Note: the PDK is modified. The flow below ran on ASAP7 with modified .lib files, in which the cells' delays, pin capacitances and power were randomly rescaled. The results are therefore not those of the original ASAP7. The other PDK files (.lef, .gds, wire RC) are unchanged.

`src/rtl/sync_fifo.sv`:
```
// Synchronous byte FIFO with occupancy count, almost-full/almost-empty thresholds
// and sticky overflow/underflow flags. One clock, asynchronous active-low reset.
module sync_fifo #(
  parameter int DATA_W   = 8,
  parameter int DEPTH    = 8,
  parameter int ADDR_W   = 3,
  parameter int AF_LEVEL = 6,
  parameter int AE_LEVEL = 2
) (
  input  logic              clk,
  input  logic              rstn,
  input  logic              push,
  input  logic              pop,
  input  logic [DATA_W-1:0] din,
  input  logic              clr_err,
  output logic [DATA_W-1:0] dout,
  output logic              empty,
  output logic              full,
  output logic              almost_empty,
  output logic              almost_full,
  output logic [ADDR_W:0]   count,
  output logic              overflow,
  output logic              underflow
);

  localparam logic [ADDR_W:0] DEPTH_CNT = (ADDR_W+1)'(DEPTH);
  localparam logic [ADDR_W:0] AF_CNT    = (ADDR_W+1)'(AF_LEVEL);
  localparam logic [ADDR_W:0] AE_CNT    = (ADDR_W+1)'(AE_LEVEL);

  logic [DATA_W-1:0] mem [DEPTH];

  logic [ADDR_W-1:0] wr_ptr_q, wr_ptr_d;
  logic [ADDR_W-1:0] rd_ptr_q, rd_ptr_d;
  logic [ADDR_W:0]   count_q,  count_d;
  logic [DATA_W-1:0] dout_q,   dout_d;
  logic              ovf_q,    ovf_d;
  logic              udf_q,    udf_d;

  logic pop_ok;
  logic push_ok;

  // Flags decode from the registered count, so they reflect the previous edge.
  assign empty        = (count_q == '0);
  assign full         = (count_q == DEPTH_CNT);
  assign almost_empty = (count_q <= AE_CNT);
  assign almost_full  = (count_q >= AF_CNT);

  // A push into a full FIFO is still accepted when a pop frees a slot on the same edge.
  assign pop_ok  = pop && !empty;
  assign push_ok = push && (!full || pop_ok);

  always_comb begin
    // NOTE: every signal driven here gets a default first so no latch is inferred.
    wr_ptr_d = wr_ptr_q;
    rd_ptr_d = rd_ptr_q;
    count_d  = count_q;
    dout_d   = dout_q;

    if (push_ok) wr_ptr_d = wr_ptr_q + 1'b1;
    if (pop_ok) begin
      rd_ptr_d = rd_ptr_q + 1'b1;
      dout_d   = mem[rd_ptr_q];
    end

    unique case ({push_ok, pop_ok})
      2'b10:   count_d = count_q + 1'b1;
      2'b01:   count_d = count_q - 1'b1;
      default: count_d = count_q;
    endcase

    // A fresh error on the same edge as clr_err keeps the flag set.
    ovf_d = (ovf_q && !clr_err) || (push && !push_ok);
    udf_d = (udf_q && !clr_err) || (pop && !pop_ok);
  end

  always_ff @(posedge clk or negedge rstn) begin
    if (!rstn) begin
      wr_ptr_q <= '0;
      rd_ptr_q <= '0;
      count_q  <= '0;
      dout_q   <= '0;
      ovf_q    <= 1'b0;
      udf_q    <= 1'b0;
    end else begin
      // NOTE: non-blocking assignments keep every register sampling pre-edge values.
      wr_ptr_q <= wr_ptr_d;
      rd_ptr_q <= rd_ptr_d;
      count_q  <= count_d;
      dout_q   <= dout_d;
      ovf_q    <= ovf_d;
      udf_q    <= udf_d;
    end
  end

  // NOTE: storage has no reset; the pointers and count alone define which entries are valid.
  always_ff @(posedge clk) begin
    if (push_ok) mem[wr_ptr_q] <= din;
  end

  assign dout      = dout_q;
  assign count     = count_q;
  assign overflow  = ovf_q;
  assign underflow = udf_q;

endmodule

```
`config.mk`:
```
export PLATFORM = asap7
export DESIGN_NAME = sync_fifo
export DESIGN_NICKNAME = d
export VERILOG_FILES = /design/src/rtl/sync_fifo.sv
export SDC_FILE = /design/constraint.sdc
export NUM_CORES = 1
export LEC_CHECK = 0
export BUFFER_PORTS_ARGS = -buffer_cell BUFx2_ASAP7_75t_R
export CORE_ASPECT_RATIO = 0.75
export CORE_MARGIN = 1
export CORE_UTILIZATION = 45
export CORNER = TC
export CTS_CLUSTER_SIZE = 28
export DETAILED_ROUTE_END_ITERATION = 10
export GPL_TIMING_DRIVEN = 0
export PLACE_DENSITY = 0.7
export SYNTH_ARGS = -nofsm -noshare
export SYNTH_HDL_FRONTEND = slang
export SYNTH_SLANG_ARGS = --single-unit
export TC_NLDM_LIB_FILES = /design/modified/asap7sc7p5t_AO_RVT_TT_nldm_211120.lib /design/modified/asap7sc7p5t_INVBUF_RVT_TT_nldm_220122.lib /design/modified/asap7sc7p5t_OA_RVT_TT_nldm_211120.lib /design/modified/asap7sc7p5t_SIMPLE_RVT_TT_nldm_211120.lib /design/modified/asap7sc7p5t_SEQ_RVT_TT_nldm_220123.lib
```
`constraint.sdc`:
```
# times in ps, capacitances in fF
create_clock -name clk -period 320 [get_ports clk]
set_input_delay 32 -clock clk [delete_from_list [all_inputs] [get_ports clk]]
set_output_delay 32 -clock clk [all_outputs]
set_load 10 [all_outputs]
```
`asap7_excerpts/config.mk`:
```
# From asap7/config.mk (excerpt)
# A value set with ?= is a default, which the design's own settings replace.
export DONT_USE_CELLS          = *x1p*_ASAP7* *xp*_ASAP7*
export DONT_USE_CELLS          += SDF* ICG*
export PLACE_DENSITY ?= 0.60
export MIN_ROUTING_LAYER       ?= M2
export MIN_CLK_ROUTING_LAYER   ?= M4
export MAX_ROUTING_LAYER       ?= M7
```
`asap7_excerpts/tech.lef`:
```
# From asap7/lef/asap7_tech_1x_201209.lef (excerpt)
LAYER M2
  TYPE ROUTING ;
  DIRECTION HORIZONTAL ;
  WIDTH 0.018 ;
  PITCH 0.045 0.036 ;
END M2
LAYER M3
  TYPE ROUTING ;
  DIRECTION VERTICAL ;
  PITCH 0.036 ;
  WIDTH 0.018 ;
END M3
LAYER M4
  TYPE ROUTING ;
  DIRECTION HORIZONTAL ;
  PITCH 0.048 ;
  WIDTH 0.024 ;
END M4
LAYER M5
  TYPE ROUTING ;
  DIRECTION VERTICAL ;
  PITCH 0.048 ;
  WIDTH 0.024 ;
END M5
LAYER M6
  TYPE ROUTING ;
  DIRECTION HORIZONTAL ;
  PITCH 0.064 ;
  WIDTH 0.032 ;
END M6
LAYER M7
  TYPE ROUTING ;
  DIRECTION VERTICAL ;
  PITCH 0.064 ;
  WIDTH 0.032 ;
  TYPE ROUTING ;
  DIRECTION VERTICAL ;
END M7
# From asap7/lef/asap7sc7p5t_28_R_1x_220121a.lef (excerpt)
SITE asap7sc7p5t
  CLASS CORE ;
  SIZE 0.054 BY 0.270 ;
END asap7sc7p5t
```
`asap7_excerpts/setRC.tcl`:
```
# From asap7/setRC.tcl (excerpt)
# Resistance in kohm and capacitance in fF, per um of wire. Final timing uses extracted values instead.
set_layer_rc -layer M2 -resistance 4.62311E-02 -capacitance 1.84542E-01
set_layer_rc -layer M3 -resistance 3.63251E-02 -capacitance 1.53955E-01
set_layer_rc -layer M4 -resistance 2.03083E-02 -capacitance 1.89434E-01
set_layer_rc -layer M5 -resistance 1.93005E-02 -capacitance 1.71593E-01
set_layer_rc -layer M6 -resistance 1.18619E-02 -capacitance 1.76146E-01
set_layer_rc -layer M7 -resistance 1.25311E-02 -capacitance 1.47030E-01
set_wire_rc -signal -resistance 3.23151E-02 -capacitance 1.73323E-01
set_wire_rc -clock -resistance 5.13971E-02 -capacitance 1.44549E-01
```
`asap7_excerpts/modified/cells.lib`:
```
/* Modified .lib (not the original ASAP7 values) */
/* An excerpt, not the whole library; the values are the modified ones that the flow read. Cells:
   for some kinds of gate, the type with the most total area after synthesis of run 1. It also
   covers part of the worst setup path after layout of run 1. Delay tables are given for some arcs
   of that path, cut to the rows and columns near its slews and loads. Where several tables fit an
   arc's edges, the slowest sets its delay; tables that set no delay on this path are left out. The
   other tables are samples, cut to their first index points. Units and nominal conditions, the same
   in each file, are given once. Everything else is left out. */
/* /design/modified/asap7sc7p5t_AO_RVT_TT_nldm_211120.lib (modified) */
library (asap7sc7p5t_AO_RVT_TT_nldm_211120) {
  delay_model : table_lookup;
  capacitive_load_unit (1,ff);
  leakage_power_unit : "1pW";
  time_unit : "1ps";
  voltage_unit : "1V";
  nom_voltage : 0.7;
  lu_table_template (delay_template_7x7_x1) {
    variable_1 : input_net_transition;
    variable_2 : total_output_net_capacitance;
  }
  power_lut_template (power_template_7x7_x1) {
    variable_1 : input_transition_time;
    variable_2 : total_output_net_capacitance;
  }
  cell (AO21x1_ASAP7_75t_R) {
    area : 0.08748;
    leakage_power () {
      value : 75.2265;
    }
    pin (Y) {
      direction : output;
      function : "(A1 * A2) + (B)";
      timing () {
        related_pin : "A1";
        timing_sense : positive_unate;
        timing_type : combinational;
        cell_rise (delay_template_7x7_x1) {
          index_1 ("5, 10");
          index_2 ("0.72, 1.44, 2.88");
          values ( \
            "19.5211, 23.3525, 30.3147", \
            "20.8182, 24.6478, 31.6036" \
          );
        }
      }
      internal_power () {
        related_pin : "B";
        when : "(!A1 * !A2)";
        rise_power (power_template_7x7_x1) {
          index_1 ("5, 10");
          index_2 ("0.72, 1.44, 2.88");
          values ( \
            "0.153629, 0.159792, 0.164836", \
            "0.147306, 0.15312, 0.158351" \
          );
        }
      }
    }
    pin (A1) {
      direction : input;
      capacitance : 0.561585;
      rise_capacitance : 0.561585;
      fall_capacitance : 0.552954;
    }
    pin (A2) {
      direction : input;
      capacitance : 0.57572;
      rise_capacitance : 0.57572;
      fall_capacitance : 0.575306;
    }
    pin (B) {
      direction : input;
      capacitance : 0.576444;
      rise_capacitance : 0.570155;
      fall_capacitance : 0.576444;
    }
  }
}
/* /design/modified/asap7sc7p5t_INVBUF_RVT_TT_nldm_220122.lib (modified) */
library (asap7sc7p5t_INVBUF_RVT_TT_nldm_211120) {
  lu_table_template (delay_template_7x7_x1) {
    variable_1 : input_net_transition;
    variable_2 : total_output_net_capacitance;
  }
  cell (BUFx2_ASAP7_75t_R) {
    area : 0.0729;
    leakage_power () {
      value : 107.777;
    }
    pin (Y) {
      direction : output;
      function : "A";
      timing () {
        related_pin : "A";
        timing_sense : positive_unate;
        timing_type : combinational;
        cell_fall (delay_template_7x7_x1) {
          index_1 ("10, 20");
          index_2 ("1.44, 2.88");
          values ( \
            "12.8988, 14.8638", \
            "15.254, 17.1642" \
          );
        }
      }
    }
    pin (A) {
      direction : input;
      capacitance : 0.45948;
      rise_capacitance : 0.45948;
      fall_capacitance : 0.459438;
    }
  }
  cell (INVx1_ASAP7_75t_R) {
    area : 0.04374;
    leakage_power () {
      value : 30.6953;
    }
    pin (Y) {
      direction : output;
      function : "!A";
      timing () {
        related_pin : "A";
        timing_sense : negative_unate;
        timing_type : combinational;
        cell_fall (delay_template_7x7_x1) {
          index_1 ("40, 80");
          index_2 ("0.72, 1.44, 2.88");
          values ( \
            "9.55368, 12.8323, 17.6999", \
            "12.4974, 17.0769, 23.9016" \
          );
        }
      }
    }
    pin (A) {
      direction : input;
      capacitance : 0.719116;
      rise_capacitance : 0.719116;
      fall_capacitance : 0.718791;
    }
  }
}
/* /design/modified/asap7sc7p5t_OA_RVT_TT_nldm_211120.lib (modified) */
library (asap7sc7p5t_OA_RVT_TT_nldm_211120) {
  lu_table_template (delay_template_7x7_x1) {
    variable_1 : input_net_transition;
    variable_2 : total_output_net_capacitance;
  }
  cell (OA211x2_ASAP7_75t_R) {
    area : 0.11664;
    pin (Y) {
      direction : output;
      function : "(A1 * B * C) + (A2 * B * C)";
      timing () {
        related_pin : "A2";
        timing_sense : positive_unate;
        timing_type : combinational;
        cell_fall (delay_template_7x7_x1) {
          index_1 ("10, 20");
          index_2 ("1.44, 2.88, 5.76");
          values ( \
            "29.9272, 33.5295, 39.3035", \
            "32.5721, 36.1704, 41.9518" \
          );
        }
      }
    }
    pin (A1) {
      direction : input;
      capacitance : 0.419759;
      rise_capacitance : 0.415486;
      fall_capacitance : 0.419759;
    }
    pin (A2) {
      direction : input;
      capacitance : 0.444541;
      rise_capacitance : 0.44432;
      fall_capacitance : 0.444541;
    }
    pin (B) {
      direction : input;
      capacitance : 0.338678;
      rise_capacitance : 0.338678;
      fall_capacitance : 0.333292;
    }
    pin (C) {
      direction : input;
      capacitance : 0.34783;
      rise_capacitance : 0.34783;
      fall_capacitance : 0.340436;
    }
  }
  cell (OA21x2_ASAP7_75t_R) {
    area : 0.10206;
    leakage_power () {
      value : 167.153;
    }
    pin (Y) {
      direction : output;
      function : "(A1 * B) + (A2 * B)";
    }
    pin (A1) {
      direction : input;
      capacitance : 0.477028;
      rise_capacitance : 0.470545;
      fall_capacitance : 0.477028;
    }
    pin (A2) {
      direction : input;
      capacitance : 0.503006;
      rise_capacitance : 0.502175;
      fall_capacitance : 0.503006;
    }
    pin (B) {
      direction : input;
      capacitance : 0.492482;
      rise_capacitance : 0.492482;
      fall_capacitance : 0.485995;
    }
  }
}
/* /design/modified/asap7sc7p5t_SIMPLE_RVT_TT_nldm_211120.lib (modified) */
library (asap7sc7p5t_SIMPLE_RVT_TT_nldm_211120) {
  lu_table_template (delay_template_7x7_x1) {
    variable_1 : input_net_transition;
    variable_2 : total_output_net_capacitance;
  }
  power_lut_template (power_template_7x7_x1) {
    variable_1 : input_transition_time;
    variable_2 : total_output_net_capacitance;
  }
  cell (AND3x1_ASAP7_75t_R) {
    area : 0.08748;
    leakage_power () {
      value : 68.5168;
    }
    pin (Y) {
      direction : output;
      function : "(A * B * C)";
      timing () {
        related_pin : "A";
        timing_sense : positive_unate;
        timing_type : combinational;
        cell_rise (delay_template_7x7_x1) {
          index_1 ("5, 10, 20");
          index_2 ("0.72, 1.44");
          values ( \
            "18.6177, 21.8328", \
            "19.7192, 22.9744", \
            "22.1553, 25.317" \
          );
        }
      }
      internal_power () {
        related_pin : "C";
        rise_power (power_template_7x7_x1) {
          index_1 ("5, 10, 20");
          index_2 ("0.72, 1.44");
          values ( \
            "0.113457, 0.118406", \
            "0.109726, 0.114448", \
            "0.104226, 0.10851" \
          );
        }
      }
    }
    pin (A) {
      direction : input;
      capacitance : 0.542575;
      rise_capacitance : 0.541974;
      fall_capacitance : 0.542575;
    }
    pin (B) {
      direction : input;
      capacitance : 0.508774;
      rise_capacitance : 0.508774;
      fall_capacitance : 0.497813;
    }
    pin (C) {
      direction : input;
      capacitance : 0.508107;
      rise_capacitance : 0.508107;
      fall_capacitance : 0.496135;
    }
  }
  cell (FAx1_ASAP7_75t_R) {
    area : 0.20412;
    leakage_power () {
      value : 116.704;
    }
    pin (CON) {
      direction : output;
      function : "(!A * !B) + (!A * !CI) + (!B * !CI)";
      timing () {
        related_pin : "CI";
        timing_sense : negative_unate;
        timing_type : combinational;
        when : "(!A * B)";
        cell_rise (delay_template_7x7_x1) {
          index_1 ("5, 10");
          index_2 ("1.44, 2.88");
          values ( \
            "29.2306, 42.9359", \
            "31.0531, 44.7697" \
          );
        }
      }
    }
    pin (SN) {
      direction : output;
      function : "(A * B * !CI) + (A * !B * CI) + (!A * B * CI) + (!A * !B * !CI)";
    }
    pin (A) {
      direction : input;
      capacitance : 1.55292;
      rise_capacitance : 1.5498;
      fall_capacitance : 1.55292;
    }
    pin (B) {
      direction : input;
      capacitance : 1.6972;
      rise_capacitance : 1.69648;
      fall_capacitance : 1.6972;
    }
    pin (CI) {
      direction : input;
      capacitance : 1.27029;
      rise_capacitance : 1.26845;
      fall_capacitance : 1.27029;
    }
  }
  cell (NAND2x1_ASAP7_75t_R) {
    area : 0.08748;
    leakage_power () {
      value : 65.6896;
    }
    pin (Y) {
      direction : output;
      function : "(!A) + (!B)";
    }
    pin (A) {
      direction : input;
      capacitance : 1.0595;
      rise_capacitance : 1.0595;
      fall_capacitance : 1.02075;
    }
    pin (B) {
      direction : input;
      capacitance : 1.05965;
      rise_capacitance : 1.05806;
      fall_capacitance : 1.05965;
    }
  }
  cell (NAND3x1_ASAP7_75t_R) {
    area : 0.16038;
    pin (Y) {
      direction : output;
      function : "(!A) + (!B) + (!C)";
      timing () {
        related_pin : "B";
        timing_sense : negative_unate;
        timing_type : combinational;
        cell_fall (delay_template_7x7_x1) {
          index_1 ("40, 80, 160");
          index_2 ("0.72, 1.44, 2.88");
          values ( \
            "10.7269, 12.9811, 16.7809", \
            "12.9835, 16.0444, 21.0579", \
            "14.7228, 19.0669, 26.0239" \
          );
        }
      }
    }
    pin (A) {
      direction : input;
      capacitance : 1.38413;
      rise_capacitance : 1.38296;
      fall_capacitance : 1.38413;
    }
    pin (B) {
      direction : input;
      capacitance : 1.34855;
      rise_capacitance : 1.34855;
      fall_capacitance : 1.29167;
    }
    pin (C) {
      direction : input;
      capacitance : 1.29256;
      rise_capacitance : 1.29256;
      fall_capacitance : 1.23031;
    }
  }
  cell (NOR2x1_ASAP7_75t_R) {
    area : 0.08748;
    leakage_power () {
      value : 82.8834;
    }
    pin (Y) {
      direction : output;
      function : "(!A * !B)";
      timing () {
        related_pin : "A";
        timing_sense : negative_unate;
        timing_type : combinational;
        cell_rise (delay_template_7x7_x1) {
          index_1 ("5, 10, 20");
          index_2 ("0.72, 1.44, 2.88");
          values ( \
            "6.55228, 8.53302, 12.4351", \
            "7.6138, 9.61018, 13.5326", \
            "9.2992, 11.5207, 15.4641" \
          );
        }
      }
    }
    pin (A) {
      direction : input;
      capacitance : 1.16158;
      rise_capacitance : 1.11794;
      fall_capacitance : 1.16158;
    }
    pin (B) {
      direction : input;
      capacitance : 1.17993;
      rise_capacitance : 1.17993;
      fall_capacitance : 1.17706;
    }
  }
  cell (OR3x1_ASAP7_75t_R) {
    area : 0.08748;
    leakage_power () {
      value : 56.3083;
    }
    pin (Y) {
      direction : output;
      function : "(A) + (B) + (C)";
      timing () {
        related_pin : "A";
        timing_sense : positive_unate;
        timing_type : combinational;
        cell_fall (delay_template_7x7_x1) {
          index_1 ("10, 20");
          index_2 ("0.72, 1.44");
          values ( \
            "26.2499, 29.7737", \
            "29.0628, 32.578" \
          );
        }
      }
    }
    pin (A) {
      direction : input;
      capacitance : 0.615169;
      rise_capacitance : 0.615169;
      fall_capacitance : 0.612988;
    }
    pin (B) {
      direction : input;
      capacitance : 0.575184;
      rise_capacitance : 0.563413;
      fall_capacitance : 0.575184;
    }
    pin (C) {
      direction : input;
      capacitance : 0.575482;
      rise_capacitance : 0.562612;
      fall_capacitance : 0.575482;
    }
  }
  cell (TIEHIx1_ASAP7_75t_R) {
    area : 0.04374;
    leakage_power () {
      value : 0.438416;
    }
    pin (H) {
      direction : output;
      function : "1";
    }
  }
  cell (XNOR2x2_ASAP7_75t_R) {
    area : 0.16038;
    leakage_power () {
      value : 127.73;
    }
    pin (Y) {
      direction : output;
      function : "(A * B) + (!A * !B)";
      timing () {
        related_pin : "A";
        timing_sense : positive_unate;
        timing_type : combinational;
        when : "B";
        cell_rise (delay_template_7x7_x1) {
          index_1 ("5, 10, 20");
          index_2 ("1.44, 2.88");
          values ( \
            "17.4284, 20.3697", \
            "18.3473, 21.2882", \
            "20.1366, 23.0677" \
          );
        }
      }
    }
    pin (A) {
      direction : input;
      capacitance : 1.17691;
      rise_capacitance : 1.17176;
      fall_capacitance : 1.17691;
    }
    pin (B) {
      direction : input;
      capacitance : 1.13782;
      rise_capacitance : 1.13782;
      fall_capacitance : 1.01128;
    }
  }
}
/* /design/modified/asap7sc7p5t_SEQ_RVT_TT_nldm_220123.lib (modified) */
library (asap7sc7p5t_SEQ_RVT_TT_nldm_220123) {
  lu_table_template (delay_template_7x7) {
    variable_1 : input_net_transition;
    variable_2 : total_output_net_capacitance;
  }
  power_lut_template (passive_power_template_7x1) {
    variable_1 : input_transition_time;
  }
  cell (DFFASRHQNx1_ASAP7_75t_R) {
    area : 0.37908;
    pin (QN) {
      direction : output;
      function : "IQN";
      timing () {
        related_pin : "CLK";
        timing_sense : non_unate;
        timing_type : rising_edge;
        cell_rise (delay_template_7x7) {
          index_1 ("20, 40");
          index_2 ("1.44, 2.88, 5.76");
          values ( \
            "63.4153, 72.1967, 86.7229", \
            "69.1454, 77.938, 92.4684" \
          );
        }
      }
    }
    pin (CLK) {
      direction : input;
      capacitance : 0.569366;
      rise_capacitance : 0.569366;
      fall_capacitance : 0.567148;
    }
    pin (D) {
      direction : input;
      capacitance : 0.690865;
      rise_capacitance : 0.690865;
      fall_capacitance : 0.687269;
    }
    pin (RESETN) {
      direction : input;
      capacitance : 0.909942;
      rise_capacitance : 0.909942;
      fall_capacitance : 0.906909;
    }
    pin (SETN) {
      direction : input;
      capacitance : 1.32772;
      rise_capacitance : 1.32501;
      fall_capacitance : 1.32772;
    }
    ff (IQN,IQNN) {
      clear : "!SETN";
      clocked_on : "CLK";
      next_state : "!D";
      preset : "!RESETN";
    }
  }
  cell (DFFHQNx1_ASAP7_75t_R) {
    area : 0.2916;
    leakage_power () {
      value : 163.113;
    }
    pin (QN) {
      direction : output;
      function : "IQN";
    }
    pin (CLK) {
      direction : input;
      capacitance : 0.583925;
      rise_capacitance : 0.583594;
      fall_capacitance : 0.583925;
      internal_power () {
        when : "(!D * !QN)";
        fall_power (passive_power_template_7x1) {
          index_1 ("5, 10");
          values ( \
            "0.952569, 0.946872" \
          );
        }
      }
    }
    pin (D) {
      direction : input;
      capacitance : 0.687351;
      rise_capacitance : 0.687351;
      fall_capacitance : 0.683518;
    }
    ff (IQN,IQNN) {
      clocked_on : "CLK";
      next_state : "!D";
    }
  }
}
```
# results with the modified .lib
# Word level (Yosys, flattened, before mapping)
# Memories as Yosys holds them, arrays and structs flattened. A register that Yosys moved wholly into a read port is not among the register bits.
# Cells that the tools add are included.
[word_totals]
regBits = 12
ram_bits = 64
input_bits = 13
output_inout_bits = 18
elab_cells = 35
memories = 1
[classes]
addsub = 4
n_lt_le_gt_ge = 2
n_eq_ne = 3
mux = 3
reduce_logical = 17
[mem_list]
columns = ["name", "depth", "word_bits", "read_ports", "rd_ports_with_merged_regs", "write_ports", "line_no", "source"]
rows = [
  ["mem", 8, 8, 1, 1, 1, "30", "logic [DATA_W-1:0] mem [DEPTH];"],
]
[op_table]
columns = ["cell", "n"]
rows = [
  ["4-bit one-hot mux with 2 select lines", 1],
  ["3-bit by 1-bit adder with 3-bit output (second input constant)", 2],
  ["1-bit logical AND", 6],
  ["1-bit logical NOT", 6],
  ["4-bit by 1-bit adder with 4-bit output (second input constant)", 1],
  ["4-bit equality test (second input constant)", 1],
  ["4-bit by 3-bit >= comparator with 1-bit output (second input constant)", 1],
  ["4-bit by 2-bit less-or-equal comparator with 1-bit output (second input constant)", 1],
  ["4-bit logical NOT", 1],
  ["4-bit by 1-bit subtractor with 4-bit output (second input constant)", 1],
  ["1-bit logical OR", 3],
  ["2-bit by 1-bit equality test with 1-bit output (second input constant)", 1],
  ["2-bit equality test (second input constant)", 1],
  ["1-bit two-way mux", 2],
  ["2-bit nonzero test", 1],
]

# Longest topological paths before layout
# Gate-level depths: netlist of run 1.
[logic_depth]
ltp_word = 8
mapped_depth = 9
depth_no_buf = 7

# Worst setup path before layout of run 1
# OpenSTA, ideal clock, no wires.
[synth_timing]
kind = "reg-to-reg"
from = "register count_q[0] (netlist: count[0])"
to = "register count_q[2] (netlist: count[2])"
setup_time_ps = 8.9
arrival_ps = 265.9
required_time_ps = 311.1
slack_ps = 45.2
path_stages_with_launch = 7
path_buffers = 0
period_less_slack_ps = 274.8
cell_sequence = "DFFASRHQNx1 -> INVx1 -> FAx1 -> INVx1 -> OR3x1 -> OA211x2 -> OR3x1"
[synth_via]
elab_chain_cells = 7
elab_cells_between_ends = 13
cone_classes = "2 x add/sub; 3 x eq/ne; 1 x mux; 7 x reduce/logical"
[synth_lines]
columns = ["element", "line_no", "source"]
rows = [
  ["start, declared", "34", "logic [ADDR_W:0] count_q, count_d;"],
  ["start signal, assigned", "88", "count_q <= count_d;"],
  ["4-bit logical NOT", "43", "assign empty = (count_q == '0);"],
  ["1-bit logical NOT", "49", "assign pop_ok = pop && !empty;"],
  ["1-bit logical AND", "49", ""],
  ["1-bit logical OR", "50", "assign push_ok = push && (!full || pop_ok);"],
  ["1-bit logical AND", "50", ""],
  ["2-bit by 1-bit equality test with 1-bit output / 2-bit equality test (equally long branches)", "65", "unique case ({push_ok, pop_ok})"],
  ["4-bit one-hot mux with 2 select lines / 2-bit nonzero test (equally long branches)", "--", ""],
]
# Parallel ways exist; a longest one is shown, timed or not.
# A chain may end at the register's enable or synchronous reset.

# Worst setup path after layout of run 1
# Ends and elaborated chain as after synthesis.

# Cells and area after synthesis of run 1, for the excerpt's cell types
[synth_cells_by_type]
columns = ["cell_type", "n", "area_um2"]
rows = [
  ["DFFHQNx1", 64, 18.662],
  ["DFFASRHQNx1", 20, 7.582],
  ["AO21x1", 51, 4.461],
  ["AND3x1", 46, 4.024],
  ["NAND2x1", 46, 4.024],
  ["INVx1", 69, 3.018],
  ["OA21x2", 27, 2.756],
  ["BUFx2", 29, 2.114],
  ["OA211x2", 18, 2.100],
  ["OR3x1", 12, 1.050],
  ["XNOR2x2", 3, 0.481],
  ["NOR2x1", 4, 0.350],
  ["FAx1", 1, 0.204],
  ["NAND3x1", 1, 0.160],
  ["TIEHIx1", 1, 0.044],
  ["types not in the excerpt (16)", 97, 11.372],
  ["total", 489, 62.402],
]

# Worst setup path after layout of run 1, arc by arc
# With extracted wires. A load is pins plus wire; the timer also models wire resistance, so a delay can differ from the table's value at that load.
[layout_launch]
kind = "reg-to-reg"
launch_clk_at_ps = 40.6
[layout_path_arcs]
columns = ["cell_type", "arc", "edge_in_out", "input_wire_delay_ps", "input_slew_ps", "fanout", "output_load_fF", "arc_delay_ps", "t_out_ps"]
rows = [
  ["DFFASRHQNx1", "CLK to QN", "rise to rise", 0.0, 20.6, 6, 4.49, 80.4, 120.9],
  ["NAND3x1", "B to Y", "rise to fall", 0.3, 56.4, 3, 2.05, 16.0, 137.2],
  ["OA211x2", "A2 to Y", "fall to fall", 0.1, 18.4, 1, 0.59, 30.0, 167.3],
  ["BUFx2", "A to Y", "fall to fall", 0.1, 11.4, 2, 2.13, 14.1, 181.5],
  ["FAx1", "CI to CON", "fall to rise", 0.2, 7.9, 3, 2.08, 36.3, 218.0],
  ["INVx1", "A to Y", "rise to fall", 0.2, 66.9, 2, 1.17, 14.1, 232.3],
  ["OR3x1", "C to Y", "fall to fall", 0.1, 16.0, 1, 0.41, 28.2, 260.5],
  ["OA211x2", "B to Y", "fall to fall", 0.0, 9.6, 1, 0.66, 31.4, 291.9],
  ["OR3x1", "A to Y", "fall to fall", 0.0, 11.6, 1, 0.77, 26.9, 318.9],
]
[layout_path_end]
arrival_ps = 318.9
required_time_ps = 355.5
slack_ps = 36.6

# results with the modified .lib
==> flow_metrics.env, run 1 <==
export IMPL_critical_path_max_fanout=6
export IMPL_final_period_utilization_pct=88.6
export IMPL_dieHeight_um=12.2
export IMPL_worstReg2RegEnd="count[2]"
export IMPL_drtPass1Iterations=3
export IMPL_fill_cells=718
export IMPL_cp_required_ps=356
export IMPL_power_density_nw_per_um2=32900
export IMPL_crit_arrival_ps=319
export IMPL_postCtsHoldBufs=4
export IMPL_post_cts_setup_buffer_count=0
export IMPL_hold_viol=0
export IMPL_clk_pin_slew_worst_paths_ps=21
export IMPL_worstSetupStartpointType="flip-flop"
export IMPL_irDropWorstVdd_uv=6600
export IMPL_grt_first_pass_wirelength_mm=1.99
export IMPL_cts_buffers=9
export IMPL_syn_area_um2=62.4
export IMPL_ant_nets=0
export IMPL_setup_viol_count_final=0
export IMPL_die_area_um2=190
export IMPL_drv_cap=0
export IMPL_cts_sinks=84
export IMPL_hp_class="in -> async"
export IMPL_syn_area_per_cell_um2=0.128
export IMPL_relSlewSlack_pct=79.1
export IMPL_status="complete, no violations"
export IMPL_core_um2=135
export IMPL_gp_congestion=0.558
export IMPL_yosysWarnings=1
export IMPL_start_util_pct=46.1
export IMPL_layout_min_cycle_time_ps=283
export IMPL_ff2ff_path_depth=8
export IMPL_first_global_vias=3712
export IMPL_synthToLayoutAreaGrowth_pct=11.6
export IMPL_path_class="reg -> reg"
export IMPL_worst_slew_pin_slew_ps=66.9
export IMPL_synthCells=489
export IMPL_final_cell_mix="INVx1 (69), DFFHQNx1 (64), BUFx2 (54)"
export IMPL_fmax_ghz=3.53
export IMPL_skew_ps=3.62
export IMPL_drive_above_1_share_pct=32.6
export IMPL_via_per_inst=6.89
export IMPL_maxSlewViolCount=0
export IMPL_clockBufferDepth=2
export IMPL_routed_wl_mm=1.27
export IMPL_yosys_cell_types_count=31
export IMPL_cts_resized=0
export IMPL_dp_hpwl_um=903
export IMPL_grt_setup_unrepaired="false"
export IMPL_io_pins=31
export IMPL_portBuffers=21
export IMPL_synth_seq_area_share_pct=42.1
export IMPL_cts_root_buf="BUFx4"
export IMPL_regToRegSetupSlack_ps=37
export IMPL_drtIter0Drc=94
export IMPL_wl_per_cell_um=2.03
export IMPL_std_cell_rows=37
export IMPL_drcViolationCount=0
export IMPL_grt_ovfl_total=0
export IMPL_num_vias=4291
export IMPL_diodes=0
export IMPL_layout_commonest_cell="INVx1"
export IMPL_cts_htree_levels=3
export IMPL_nets=558
export IMPL_p_leak_nw=40.2
export IMPL_grt_max_degree=18
export IMPL_final_util_pct=51.4
export IMPL_clk_latency_ps=41
export IMPL_tns_ps=0
export IMPL_fin_total_pwr_mw=2.29
export IMPL_cts_tree="built"
export IMPL_ys_ff_latch=84
export IMPL_grt_use_total_pct=8.28
export IMPL_die_x_um=15.6
export IMPL_reg2reg_from="count[0]"
export IMPL_crit_path_end_kind="flip-flop"
## sequential cells by signal (all words and copies together), names as in the netlist
| register | cells |
|---|---|
| wr_ptr_q | 3 |
| mem | 64 |
| underflow | 1 |
| overflow | 1 |
| dout | 8 |
| rd_ptr_q | 3 |
| count | 4 |
## synth_stat cells
library cell | number | share of area, %
XNOR2x1 | 1 | 0.28
DFFASRHQNx1 | 20 | 12
BUFx6f | 3 | 0.70
AND3x1 | 46 | 6.4
AO21x2 | 23 | 3.8
AO32x1 | 2 | 0.37
AND4x1 | 10 | 1.6
OA211x2 | 18 | 3.4
NAND2x2 | 3 | 0.70
TIEHIx1 | 1 | 0.070
NAND3x1 | 1 | 0.26
XNOR2x2 | 3 | 0.77
AOI21x1 | 17 | 3.2
FAx1 | 1 | 0.33
NOR2x1 | 4 | 0.56
OR2x2 | 3 | 0.42
INVx1 | 69 | 4.8
NAND2x1 | 46 | 6.4
INVx2 | 1 | 0.093
AND2x2 | 6 | 0.84
XOR2x2 | 2 | 0.51
OA31x2 | 8 | 2.8
AO21x1 | 51 | 7.1
DFFHQNx1 | 64 | 30
OR4x1 | 3 | 0.49
BUFx4f | 4 | 0.75
OA21x2 | 27 | 4.4
OR3x1 | 12 | 1.7
BUFx3 | 8 | 1.1
BUFx2 | 29 | 3.4
OAI21x1 | 3 | 0.56
## area by class of cell
type | count | area, um2 | share of cell area (%)
clock buffers | 12 | 1.88 | 2.70
flip-flops and latches | 84 | 26.2 | 37.7
inverters | 70 | 3.08 | 4.42
tie cells | 20 | 0.875 | 1.26
repair buffers | 25 | 1.82 | 2.62
clock inverters | 4 | 0.539 | 0.775
multi-input cells | 290 | 29.3 | 42.1
plain buffers | 44 | 3.72 | 5.34
well taps | 74 | 2.16 | 3.10
## power breakdown
group / leakage (nW) / switching, mW / internal [mW] / total (mW)
Sequential: 12.9 / 0.0915 / 0.956 / 1.05
Combinational: 25.0 / 0.484 / 0.496 / 0.980
Clock: 2.28 / 0.129 / 0.136 / 0.265
## layer usage
layer | vias to the layer above | routed length (um) | track usage, %
M1 | 1705 | - | -
M2 | 2296 | 567 | 23.8
M3 | 262 | 505 | 12.4
M4 | 28 | 169 | 3.33
M5 | 0 | 22 | 1.69
M6 | 0 | 0 | 0
M7 | - | 0 | 0
## stage by stage
step	instance area (um2)	worst slack (ps)	instances	hold WS (ps)
after CTS	69.6	39.8	623	3.07
after global placement	66.9	45.4	603	34.0
after global routing	69.6	31.7	623	1.97
after floorplan	63.2	45.2	508	10.2
final	69.6	36.6	623	3.45
after detailed placement	66.9	42.4	603	34.2
## logic make-up after synthesis
logic type | share of synthesized area (%)
compound gates | 25.6
simple gates | 19.5
other cells | 0.0701
flops | 42.1
xor+xnor | 1.57
buf+inv | 10.9
fa+ha+maj | 0.327
## critical path, stage by stage, from the launching register on
cell and delay (ps):
DFFASRHQNx1 80, NAND3x1 16, OA211x2 30, BUFx2 14, FAx1 36, INVx1 14
OR3x1 28, OA211x2 31, OR3x1 27
## worst max path at each step
stage,start,end,slack (ps),depth (start not counted)
after floorplan,count[0],count[2],45,6
after global placement,count[0],count[2],45,8
after detailed placement,count[0],count[2],42,8
after CTS,count[0],count[2],40,8
after global routing,count[0],count[2],32,8
final,count[0],count[2],37,8
Note: power is estimated with default switching activity, not from simulation.
==> inputs of run 2 (changes only) <==
- MAX_ROUTING_LAYER: not set -> M5
# results with the modified .lib
==> run 2 against run 1 <==
Against the previous run:
- flip-flop and latch count stayed put
- critical path depth stayed put
- power hardly changed
- non-clock buffer count stayed put
- utilization stayed put
- die area stayed put
- hold slack worse by 0.66 ps
- first-iteration DRC count is 9.6% lower
- routed wire length stayed put
- critical path type unchanged
- largest cell class unchanged
- largest power group unchanged
- highest routed layer unchanged
==> flow_metrics.env, run 2 (synthesis results as in run 1) <==
export IMPL_status="complete, no violations"
export IMPL_via_per_inst=6.97
export IMPL_drive_above_1_share_pct=32.6
export IMPL_setup_viol_count_final=0
export IMPL_final_cell_mix="INVx1 (69), DFFHQNx1 (64), BUFx2 (54)"
export IMPL_drtIter0Drc=85
export IMPL_grt_max_degree=18
export IMPL_worst_slew_pin_slew_ps=67.0
export IMPL_dpl_cell_area_um2=66.9
export IMPL_final_util_pct=51.4
export IMPL_start_util_pct=46.1
export IMPL_drtPass1Iterations=4
export IMPL_grt_use_total_pct=10.8
export IMPL_critical_path_max_fanout=6
export IMPL_synthToLayoutAreaGrowth_pct=11.6
export IMPL_post_cts_setup_buffer_count=0
export IMPL_first_global_vias=3699
export IMPL_layout_commonest_cell="INVx1"
export IMPL_layout_min_cycle_time_ps=283
export IMPL_clk_latency_ps=41
export IMPL_gp_congestion=0.600
export IMPL_drcViolationCount=0
export IMPL_cts_root_buf="BUFx4"
export IMPL_cts_buffers=9
export IMPL_ant_nets=0
export IMPL_relSlewSlack_pct=79.1
export IMPL_drv_cap=0
export IMPL_p_leak_nw=40.2
export IMPL_tns_ps=0
export IMPL_cts_htree_levels=3
export IMPL_core_um2=135
export IMPL_power_density_nw_per_um2=32900
export IMPL_worstSetupStartpointType="flip-flop"
export IMPL_nets=558
export IMPL_dieHeight_um=12.2
export IMPL_irDropWorstVdd_uv=6590
export IMPL_grt_first_pass_wirelength_mm=1.99
export IMPL_portBuffers=21
export IMPL_crit_arrival_ps=319
export IMPL_grt_ovfl_total=0
export IMPL_clk_pin_slew_worst_paths_ps=20
export IMPL_io_pins=31
export IMPL_cts_resized=0
export IMPL_fmax_ghz=3.54
export IMPL_stdcell_area_um2=69.6
export IMPL_dp_hpwl_um=903
export IMPL_top_register="mem"
export IMPL_die_area_um2=190
export IMPL_cts_sinks=84
export IMPL_die_x_um=15.6
export IMPL_clockBufferDepth=2
export IMPL_routed_wl_mm=1.27
export IMPL_num_vias=4342
export IMPL_fill_cells=718
export IMPL_largest_register_ffs=64
export IMPL_wl_per_cell_um=2.03
export IMPL_dpl_worst_slack_ps=42.3
export IMPL_grt_setup_unrepaired="false"
export IMPL_maxSlewViolCount=0
export IMPL_fin_total_pwr_mw=2.29
export IMPL_timing_final_ws_setup_ps=37.5
export IMPL_hold_viol=0
export IMPL_path_class="reg -> reg"
export IMPL_final_period_utilization_pct=88.3
export IMPL_cp_required_ps=356
export IMPL_skew_ps=3.99
export IMPL_hp_class="in -> async"
export IMPL_crit_path_end_kind="flip-flop"
export IMPL_cts_tree="built"
export IMPL_diodes=0
export IMPL_std_cell_rows=37
## run 2: cell counts in the layout (fill, tap and decap cells not counted)
No cell type changed its count.
## run 2: stage by stage
step	hold WS, ps	instances
3_5_place_dp	34.2	603
4_1_cts	3.05	623
5_1_grt	1.97	623
6_report	2.79	623
3_3_place_gp	34.0	603
2_1_floorplan	10.2	508
## run 2: routing by layer
layer,wire length [um],track usage (%),up-vias
M5,20,1.63,0
M1,-,-,1705
M6,0,-,0
M2,567,24.0,2330
M3,505,12.5,281
M4,170,3.17,26
M7,0,-,-
## run 2: worst max-delay path: stages (launching register included)
cell and delay, ps:
DFFASRHQNx1 80, NAND3x1 16, OA211x2 30, BUFx2 14
FAx1 36, INVx1 14, OR3x1 28, OA211x2 31
OR3x1 27
## run 2: path summary, 6_finish.rpt
| kind | from | end | slack (ps) | cells after the start |
|---|---|---|---|---|
| max reg2reg | count[0] | count[2] | 37 | 8 |
| max | count[0] | count[2] | 37 | 8 |
| min | rstn | dout[7] | 3 | 4 |
| min in group clk | clr_err | overflow | 10 | 3 |
| max in group asynchronous | rstn | rd_ptr_q[2] | 268 | 5 |
| min reg2reg | mem[7][2] | mem[7][2] | 63 | 2 |
## run 2: timing repair
item	CTS	global route
setup endpoints to repair	0	0
hold endpoints to repair	20	0
hold buffers	4	0
## run 2: cell type report
class | instances | area, um2 | share of cell area, %
Multi-Input combinational cell | 290 | 29.3 | 42.1
Sequential cell | 84 | 26.2 | 37.7
Buffer | 44 | 3.72 | 5.34
Inverter | 70 | 3.08 | 4.42
Tap cell | 74 | 2.16 | 3.10
Clock buffer | 12 | 1.88 | 2.70
Timing Repair Buffer | 25 | 1.82 | 2.62
Tie cell | 20 | 0.875 | 1.26
Clock inverter | 4 | 0.539 | 0.775
## run 2: where the power goes
part | leakage [nW] | internal [mW] | switching (mW)
logic | 25.0 | 0.496 | 0.485
registers | 12.9 | 0.956 | 0.0917
clock network | 2.28 | 0.136 | 0.129
total | 40.2 | 1.59 | 0.705
==> inputs of run 3 (changes only) <==
- ABC_AREA: not set -> 1
# results with the modified .lib
==> run 3 against run 2 <==
Against the previous run:
- design area grew 7.5%
- routed wire length grew 12%
- clock power shrank 4%
- count of clock-buffer cells in the layout grew 1
- hold slack gained 0.57 ps
- combinational power grew 18%
- critical endpoint unchanged
- cell count grew 7.4%
==> flow_metrics.env, run 3 <==
export IMPL_status="complete, no violations"
export IMPL_top_register="mem"
export IMPL_tns_ps=0
export IMPL_std_cell_rows=38
export IMPL_final_util_pct=51.8
export IMPL_wl_per_cell_um=2.12
export IMPL_synthToLayoutAreaGrowth_pct=11.0
export IMPL_relSlewSlack_pct=78.0
export IMPL_synth_comb_area_leader="simple AND/OR/NAND/NOR gates"
export IMPL_synth_compound_area_share_pct=20.6
export IMPL_layout_commonest_cell="NOR2x1"
export IMPL_clockBufferDepth=2
export IMPL_worstSetupStartpointType="flip-flop"
export IMPL_synth_flop_cell="DFFHQNx1"
export IMPL_yosys_area_top_type_share_pct=27.7
export IMPL_synthAdderAreaFrac_pct=0.303
export IMPL_synthCells=527
export IMPL_path_class="reg -> reg"
export IMPL_cts_sinks=84
export IMPL_yosysWarnings=1
export IMPL_portBuffers=28
export IMPL_power_density_nw_per_um2=32700
export IMPL_ant_nets=0
export IMPL_crit_arrival_ps=299
export IMPL_post_cts_setup_buffer_count=0
export IMPL_reg2reg_from="count[0]"
export IMPL_nets=602
export IMPL_grt_max_degree=18
export IMPL_critical_path_max_fanout=5
export IMPL_final_cell_mix="NOR2x1 (80), DFFHQNx1 (64), INVx1 (57)"
export IMPL_clk_pin_slew_worst_paths_ps=18
export IMPL_syn_area_per_cell_um2=0.128
export IMPL_drtIter0Drc=145
export IMPL_cts_tree="built"
export IMPL_yosysMostFrequentCell="NOR2x1"
export IMPL_dpl_cell_area_um2=72.5
export IMPL_ys_ff_latch=84
export IMPL_seq_power_share_pct=42.3
export IMPL_multi_input_area_um2=35.8
export IMPL_synth_area_top_cells="DFFHQNx1 (28%), DFFASRHQNx1 (11%), NOR2x1 (10%)"
export IMPL_io_pins=31
export IMPL_num_vias=4591
export IMPL_clk_latency_ps=41
export IMPL_cpMaxStageDelayCell="DFFASRHQNx1"
export IMPL_ff2ff_path_depth=7
export IMPL_path_cells="NAND2x2, OAI21x1, NOR2x2, FAx1, XNOR2x2, XOR2x2, OAI21x1"
export IMPL_layout_min_cycle_time_ps=277
export IMPL_p_leak_nw=42.7
export IMPL_max_stage_delay_ps=82
export IMPL_hold_viol=0
export IMPL_cp_required_ps=342
export IMPL_maxSlewViolCount=0
export IMPL_cts_root_buf="BUFx4"
export IMPL_setup_viol_count_final=0
export IMPL_regToRegSetupSlack_ps=43
export IMPL_yosys_cell_types_count=30
export IMPL_syn_area_um2=67.4
export IMPL_async_flop_share_pct=23.8
export IMPL_core_um2=145
export IMPL_drive_above_1_share_pct=29.0
export IMPL_synth_xor_area_share_pct=1.92
export IMPL_fill_cells=779
export IMPL_irDropWorstVdd_uv=6790
export IMPL_largest_register_ffs=64
export IMPL_drtPass1Iterations=4
export IMPL_synth_top_cell_by_area="DFFHQNx1"
export IMPL_seqCellArea_um2=26.2
export IMPL_grt_use_total_pct=11.2
export IMPL_final_period_utilization_pct=86.4
export IMPL_switching_power_mw=0.918
export IMPL_grt_first_pass_wirelength_mm=2.21
export IMPL_diodes=0
export IMPL_gp_congestion=0.650
export IMPL_netSwitchingFraction_pct=37.4
export IMPL_p_int_mw=1.53
export IMPL_worstReg2RegEnd="count[2]"
export IMPL_via_per_inst=6.86
export IMPL_crit_top_cell="OAI21x1"
export IMPL_skew_ps=3.69
export IMPL_cts_buffers=9
export IMPL_drcViolationCount=0
export IMPL_combPwrFrac_pct=47.3
export IMPL_dp_hpwl_mm=1.07
export IMPL_drv_cap=0
export IMPL_synth_seq_area_share_pct=38.9
export IMPL_die_x_um=16.1
export IMPL_clockPowerShare_pct=10.4
export IMPL_hp_class="in -> async"
export IMPL_yosys_top_cells_count="NOR2x1 (80), DFFHQNx1 (64), INVx1 (57)"
export IMPL_synth_simple_area_share_pct=30.3
export IMPL_grt_setup_unrepaired="false"
export IMPL_cts_htree_levels=3
export IMPL_start_util_pct=46.6
export IMPL_drt_m2_wl_um=636
export IMPL_routed_wl_mm=1.42
export IMPL_crit_path_end_kind="flip-flop"
export IMPL_dieHeight_um=12.6
export IMPL_wl_m4_um=156
export IMPL_dr_wl_m3_um=606
export IMPL_first_global_vias=4106
export IMPL_fmax_ghz=3.62
export IMPL_stdcell_area_um2=74.9
export IMPL_worst_slew_pin_slew_ps=70.3
export IMPL_grt_ovfl_total=0
export IMPL_die_area_um2=203
[run 3: cell count changes in the layout (fill, tap and decap cells not counted), sizes merged, moves of 6 or more]
cell   before  now
NOR3        0    8
NOR2        4   87
INV        73   64
BUF        81   75
OA21       27   56
OAI21       3   43
AOI21      17    2
AO21       74   13
OA31        8    0
NAND3       1    8
AND4       10    0
[run 3: per-layer routing]
layer / vias up / part of all wire [%] / track usage [%]
M2: 2507 / 45 / 23.8
M5: 0 / 1.2 / 1.38
M6: 0 / 0 / -
M1: 1809 / - / -
M4: 24 / 11 / 2.88
M7: - / 0 / -
M3: 251 / 43 / 14.4
[run 3: what timing repair did]
item                                   4_1_cts  5_1_grt
hold buffers                                 3        0
gates resized for setup                      0        0
endpoints found under the hold margin       20        0
[run 3: how the worst max path moves through the flow]
| stage | endpoint | slack (ps) | startpoint |
|---|---|---|---|
| after floorplan | count[2] | 56 | count[0] |
| after global placement | count[2] | 46 | count[0] |
| after detailed placement | count[2] | 43 | count[0] |
| after CTS | count[2] | 46 | count[0] |
| after global routing | count[2] | 37 | count[0] |
| final | count[2] | 43 | count[0] |
[run 3: worst max-delay path, delay by kind of cell (launching register included)]
| family | cells | cell delay, ps |
|---|---|---|
| and+or+nand+nor | 2 | 41 |
| xor gates and xnor gates | 2 | 54 |
| AOI/OAI and AO/OA | 2 | 44 |
| adders and majority gates | 1 | 33 |
| DFF | 1 | 82 |
[run 3: kinds of logic after synthesis]
group                    Yosys count
AND/OR/NAND/NOR                  212
adder cells (fa/ha/maj)            1
buffers and inverters             92
XOR/XNOR                           8
AO/OA/AOI/OAI                    129
other                              1
flip-flops                        84
[run 3: power by group through the flow]
| stage | Combinational, mW | Sequential (mW) | Clock (mW) |
|---|---|---|---|
| 3_5_place_dp | 1.16 | 1.06 | 0 |
| 2_1_floorplan | 1.01 | 1.04 | 0 |
| 3_3_place_gp | 1.15 | 1.05 | 0 |
| 4_1_cts | 1.16 | 1.04 | 0.256 |
| 6_report | 1.16 | 1.04 | 0.255 |
| 5_1_grt | 1.21 | 1.04 | 0.266 |
[run 3: cell type report]
cell class	count	area share (%)
Buffer	31	3.49
Clock buffer	13	2.51
Clock inverter	3	0.292
Inverter	61	3.70
Multi-Input combinational cell	350	47.8
Sequential cell	84	35.1
Tap cell	76	2.96
Tie cell	20	1.17
Timing Repair Buffer	31	3.02
[run 3: metrics by stage]
stage	total power [mW]	hold WS (ps)	setup WS, ps	instances
after floorplan	2.05	10.2	55.8	546
after global placement	2.20	35.4	45.5	650
after detailed placement	2.21	35.1	43.0	650
after CTS	2.45	3.82	45.7	669
after global routing	2.52	2.53	36.5	669
final	2.45	3.36	43.5	669
